===== config.mk =====
export PLATFORM = ihp-sg13g2
export DESIGN_NAME = uart_tx_frame
export DESIGN_NICKNAME = d
export VERILOG_FILES = /design/src/rtl/uart_pkg.sv /design/src/rtl/uart_bit_timer.sv /design/src/rtl/uart_tx_frame.sv
export SDC_FILE = /design/constraint.sdc
export NUM_CORES = 1
export LEC_CHECK = 0
export ABC_AREA = 0
export BUFFER_PORTS_ARGS = -buffer_cell sg13g2_buf_2
export CORE_AREA = 18 18 135 138
export DETAILED_ROUTE_END_ITERATION = 10
export DIE_AREA = 0 0 153 156
export PLACE_DENSITY_LB_ADDON = 0.2
export SLEW_MARGIN = 40
export SYNTH_ARGS = -nofsm -noshare
export SYNTH_HDL_FRONTEND = slang
export SYNTH_HIERARCHICAL = 1
export SYNTH_SLANG_ARGS = --single-unit

===== constraint.sdc =====
create_clock -name clk -period 2.4 [get_ports clk]
set_input_delay 0.12 -clock clk [delete_from_list [all_inputs] [get_ports clk]]
set_output_delay 0.12 -clock clk [all_outputs]
set_load 0.005 [all_outputs]

===== src/rtl/uart_pkg.sv =====
// UART shared definitions: frame state encoding, default baud divisor and
// parity-mode constants. Used by both the TX and RX frame engines.
package uart_pkg;

  typedef enum logic [2:0] {
    IDLE   = 3'd0,
    START  = 3'd1,
    DATA   = 3'd2,
    PARITY = 3'd3,
    STOP   = 3'd4
  } uart_state_e;

  // 100 MHz system clock / 9600 baud.
  localparam int unsigned DEFAULT_BAUD_DIV = 10417;

  // Parity mode select values.
  localparam logic PAR_EVEN = 1'b0;
  localparam logic PAR_ODD  = 1'b1;

  // Parity over up to 9 data bits. Narrower words are zero-extended, which
  // does not change the XOR.
  function automatic logic parity_bit(input logic [8:0] data, input logic odd);
    return (^data) ^ odd;
  endfunction

endpackage


===== src/rtl/uart_bit_timer.sv =====
// Bit-period timer: counts 0..div-1 and flags the last clock of each bit.
// load_i restarts the count at load_val_i (TX loads 0, RX preloads half a
// bit so that it samples mid-bit).
module uart_bit_timer #(
  parameter int DIV_WIDTH = 16
) (
  input  logic                 clk,
  input  logic                 rst,
  input  logic                 load_i,
  input  logic [DIV_WIDTH-1:0] load_val_i,
  input  logic                 en_i,
  input  logic [DIV_WIDTH-1:0] div_i,
  output logic                 bit_done_o
);

  logic [DIV_WIDTH-1:0] cnt_q;
  logic [DIV_WIDTH-1:0] cnt_d;

  // Not gated by load_i: the TX ready path depends on this pulse while a
  // reload is happening in the same cycle.
  assign bit_done_o = en_i && (cnt_q == (div_i - DIV_WIDTH'(1)));

  // Next count: reload wins, wrap at the end of a bit, else count while enabled.
  always_comb begin
    cnt_d = cnt_q;
    if (load_i) begin
      cnt_d = load_val_i;
    end else if (bit_done_o) begin
      cnt_d = '0;
    end else if (en_i) begin
      cnt_d = cnt_q + DIV_WIDTH'(1);
    end
  end

  // Count register.
  always_ff @(posedge clk) begin
    if (rst) begin
      cnt_q <= '0;
    end else begin
      cnt_q <= cnt_d;
    end
  end

endmodule


===== src/rtl/uart_tx_frame.sv =====
// UART transmitter frame engine: start bit, DATA_WIDTH data bits LSB first,
// optional parity bit, 1 or 2 stop bits, runtime bit period.
// Optional feature macro: UART_TX_PARITY_EN adds parity_en/parity_odd ports
// and the PARITY state; without it frames are start + data + stop.
//
// Handshake: a word transfers on any rising edge where tx_valid && tx_ready.
// tx_ready is high in IDLE and in the last clock of the last stop bit, so a
// source that keeps tx_valid high gets back-to-back frames with no idle
// clock. tx_data is not captured on any other edge.
module uart_tx_frame
  import uart_pkg::*;
#(
  parameter int DATA_WIDTH  = 8,
  parameter int DIV_WIDTH   = 16,
  parameter int DEFAULT_DIV = DEFAULT_BAUD_DIV
) (
  input  logic                  clk,
  input  logic                  rst,
  input  logic [DIV_WIDTH-1:0]  clk_div,
  input  logic                  stop2,
  input  logic                  tx_valid,
  input  logic [DATA_WIDTH-1:0] tx_data,
`ifdef UART_TX_PARITY_EN
  input  logic                  parity_en,
  input  logic                  parity_odd,
`endif
  output logic                  tx_ready,
  output logic                  txd,
  output logic                  busy
);

  localparam logic [DIV_WIDTH-1:0] DEF_DIV_W = DIV_WIDTH'(DEFAULT_DIV);
  localparam logic [3:0]           LAST_BIT  = 4'(DATA_WIDTH - 1);

  uart_state_e           state_q;
  logic [DATA_WIDTH-1:0] shift_q;
  logic [DIV_WIDTH-1:0]  div_q;
  logic                  stop2_q;
  logic [3:0]            bit_idx_q;
  logic                  stop_idx_q;
  logic                  txd_q;
  logic                  busy_q;
`ifdef UART_TX_PARITY_EN
  logic                  par_en_q;
  logic                  par_bit_q;
`endif

  logic                  bit_done;
  logic                  accept;
  logic                  last_stop;
  logic [DIV_WIDTH-1:0]  eff_div;

  // A zero divisor selects the default baud rate.
  assign eff_div   = (clk_div == '0) ? DEF_DIV_W : clk_div;
  assign last_stop = stop_idx_q || !stop2_q;
  assign tx_ready  = (state_q == IDLE) ||
                     ((state_q == STOP) && bit_done && last_stop);
  assign accept    = tx_valid && tx_ready;
  assign txd       = txd_q;
  assign busy      = busy_q;

  uart_bit_timer #(
    .DIV_WIDTH (DIV_WIDTH)
  ) u_timer (
    .clk        (clk),
    .rst        (rst),
    .load_i     (accept),
    .load_val_i ('0),
    .en_i       (state_q != IDLE),
    .div_i      (div_q),
    .bit_done_o (bit_done)
  );

  // Frame FSM: accept latches the word and settings; each bit end advances.
  always_ff @(posedge clk) begin
    if (rst) begin
      state_q    <= IDLE;
      shift_q    <= '0;
      div_q      <= '0;
      stop2_q    <= 1'b0;
      bit_idx_q  <= '0;
      stop_idx_q <= 1'b0;
      txd_q      <= 1'b1;
      busy_q     <= 1'b0;
`ifdef UART_TX_PARITY_EN
      par_en_q   <= 1'b0;
      par_bit_q  <= 1'b0;
`endif
    end else if (accept) begin
      state_q    <= START;
      shift_q    <= tx_data;
      div_q      <= eff_div;
      stop2_q    <= stop2;
      bit_idx_q  <= '0;
      stop_idx_q <= 1'b0;
      txd_q      <= 1'b0;
      busy_q     <= 1'b1;
`ifdef UART_TX_PARITY_EN
      par_en_q   <= parity_en;
      par_bit_q  <= parity_bit(9'(tx_data), parity_odd);
`endif
    end else if (bit_done) begin
      case (state_q)
        START: begin
          state_q <= DATA;
          txd_q   <= shift_q[0];
        end
        DATA: begin
          if (bit_idx_q == LAST_BIT) begin
`ifdef UART_TX_PARITY_EN
            if (par_en_q) begin
              state_q <= PARITY;
              txd_q   <= par_bit_q;
            end else begin
              state_q <= STOP;
              txd_q   <= 1'b1;
            end
`else
            state_q <= STOP;
            txd_q   <= 1'b1;
`endif
          end else begin
            bit_idx_q <= bit_idx_q + 4'd1;
            shift_q   <= shift_q >> 1;
            txd_q     <= shift_q[1];
          end
        end
`ifdef UART_TX_PARITY_EN
        PARITY: begin
          state_q <= STOP;
          txd_q   <= 1'b1;
        end
`endif
        STOP: begin
          if (!last_stop) begin
            stop_idx_q <= 1'b1;
          end else begin
            state_q <= IDLE;
            busy_q  <= 1'b0;
            txd_q   <= 1'b1;
          end
        end
        default: begin
          state_q <= IDLE;
          busy_q  <= 1'b0;
          txd_q   <= 1'b1;
        end
      endcase
    end
  end

endmodule


==> results_dict.tcl <==
set metrics [dict create \
    status "finished, final reports clean" \
    areaGrowthSynthToFinish_pct 19.2 \
    final_common_cell "a21oi_1" \
    drive_above_1_share_pct 13.6 \
    drv_cap 0 \
    cts_htree_levels 3 \
    final_cells 553 \
    drtAntennaViolNets 0 \
    multiInputGateArea_um2 3160 \
    fin_worst_skew_ps 10.7 \
    drt_iter0_markers 220 \
    vias_per_cell 5.72 \
    cts_hold_buffers 0 \
    timing.final.crit_share_pct 92.0 \
    num_rows 31 \
    tritoncts "done" \
    holdCritPathClass "input pin to flip-flop" \
    grt_max_degree 9 \
    boundaryPins 31 \
    grt_usage_pct 7.00 \
    clock_latency_ps 240 \
    most-common-layout-cells "52 x a21oi_1, 51 x tiehi, 45 x dfrbpq_1" \
    critPathMaxFanout 7 \
    dr.pass1.iters 4 \
    startpoint_type "flip-flop" \
    yosysSeqAreaShare_pct 41.5 \
    min_period_ps 2210 \
    dp_hpwl_um 9450 \
    relSlewSlack_pct 88.8 \
    initial_core_util_pct 44.0 \
    numPortBuffers 30 \
    p_leak_nw 426 \
    ys_warn_count 4 \
    setup_tns_ps 0 \
    synth_cell_types 37 \
    nets 578 \
    drv_slew 0 \
    fp.coreArea_um2 13700 \
    first_global_vias 3070 \
    grt_pass1_wl_um 19100 \
    syn_area_um2 6010 \
    die-area_um2 23900 \
    worstMarginPinSlew_ps 282 \
    clockBufferDepth 2 \
    cts_root_buffer "buf_4" \
    power.density_nw_per_um2 267 \
    antenna_found_initial 0 \
    timing.fmax_mhz 453 \
    final-hold-violation-count 0 \
    cp-end-kind "flip-flop" \
    fill_cells 826 \
    seqCellArea_um2 2510 \
    drv_fanout 0 \
    overflow 0 \
    wl_per_cell_um 21.7 \
    taps 0 \
    syn_area_per_cell_um2 14.3 \
    gp_congestion 0.489 \
    irDropWorstVdd_mv 5.96 \
    via_count 3163 \
    num_antenna_cells 0 \
    die_width_um 153 \
    worstSetupPathType "flip-flop to flip-flop" \
    arrival_ps 2330 \
    cts_sinks 51 \
    required_ps 2520 \
    drt-total-wl_um 12000 \
    netlist_instances 420 \
    drc 0 \
    finalSetupViolCount 0 \
    cts_buffers 9 \
    clkTransAtPathRegs_ps 60 \
    fp.dieH_um 156 \
    synthFlopType "dfrbpq_1" \
    ys_ff_latch 51 \
    dp.cells 530 \
]
==> flip-flops by register name (all words and copies together) (netlist names) <==
register,count
txd,1
busy,1
shift_q,8
bit_idx_q,4
div_q,16
u_timer/cnt_q,16
state_q,3
stop_idx_q,1
stop2_q,1
==> power breakdown <==
part | switching [W] | internal (W) | total, W
clock network | 0.000198 | 0.000145 | 0.000343
registers | 0.0000435 | 0.00122 | 0.00126
logic | 0.000171 | 0.000139 | 0.000309
==> cell type report <==
| type | count | area share (%) |
|---|---|---|
| inverters | 34 | 2.68 |
| repair buffers | 77 | 9.28 |
| multi-input cells | 310 | 44.1 |
| clock inverters | 5 | 0.379 |
| tie cells | 67 | 6.78 |
| flip-flops and latches | 51 | 35.0 |
| clock buffers | 9 | 1.82 |
==> synthesized netlist by cell type, types with 7 or more instances <==
library cell | count | area share [%]
nor3_1 | 22 | 3.3
inv_1 | 32 | 2.9
nor2_1 | 21 | 2.5
buf_1 | 14 | 1.7
o21ai_1 | 37 | 5.6
dfrbpq_1 | 51 | 42
nand2_1 | 38 | 4.6
nor4_1 | 11 | 2.0
xor2_1 | 8 | 1.9
or2_1 | 14 | 2.1
xnor2_1 | 13 | 3.1
nand4_1 | 7 | 1.3
nand3_1 | 17 | 2.6
a221oi_1 | 8 | 1.9
nand3b_1 | 7 | 1.5
nand2b_1 | 10 | 1.5
buf_2 | 7 | 1.1
and4_1 | 8 | 1.9
mux2_1 | 8 | 2.4
a21oi_1 | 52 | 7.8
==> repair_timing <==
item,CTS,global route
pin swaps,1,8
setup buffers,2,7
resized for setup,1,26
endpoints found under the setup margin,30,45
==> path summary, 6_finish.rpt <==
path                                    from                 to  slack [ps]  cells after the start
worst max register to register      div_q[1]  u_timer/cnt_q[15]         190                     16
worst max-delay path                div_q[1]  u_timer/cnt_q[15]         190                     16
worst min register to register  bit_idx_q[3]       bit_idx_q[3]         290                      1
worst min-delay path             clk_div[13]          div_q[13]          50                      3
==> through the flow <==
| stage | hold slack (ps) | utilization, % | cell area (µm²) | power, W | setup slack, ps |
|---|---|---|---|---|---|
| 6_report | 49.1 | 52.5 | 7170 | 0.00191 | 192 |
| 4_1_cts | 38.8 | 51.4 | 7030 | 0.00191 | 9.40 |
| 3_3_place_gp | 273 | 50.2 | 6850 | 0.00155 | 111 |
| 2_1_floorplan | 173 | - | 6480 | 0.00147 | 30.8 |
| 5_1_grt | 28.1 | 52.5 | 7170 | 0.00200 | -2.41 |
| 3_5_place_dp | 280 | 50.2 | 6850 | 0.00156 | -48.8 |
==> cell families (layout without fill, tap and decap cells) <==
family,count (synthesis),count (layout),synth area share [%]
other,3,67,0.362
AO/OA/AOI/OAI,100,100,15.9
XOR/XNOR,21,21,5.07
multiplexers,8,8,2.41
flip-flops,51,51,41.5
AND/OR/NAND/NOR,181,181,28.6
buffers and inverters,56,125,6.12
==> critical path, stage by stage, from the launching register on <==
cell	delay [ps]
dfrbpq_2	220
or3_2	230
buf_1	100
nor4_2	160
nand3_1	140
nand3_1	80
nand4_1	200
nor2_2	110
inv_2	70
a221oi_1	210
nand2_2	120
inv_4	70
buf_4	120
nor3_1	40
a21oi_1	90
or2_1	90
o21ai_1	40
==> per-layer routing <==
layer   vias up  wire [µm]  global-route usage (%)
Metal4        0        411                   0.217
Metal2     1393       6910                    19.7
Metal1     1705          -                       -
Metal3       65       4690                    9.56
Metal5        -          0                       0
(Power assumes the default switching activity.)
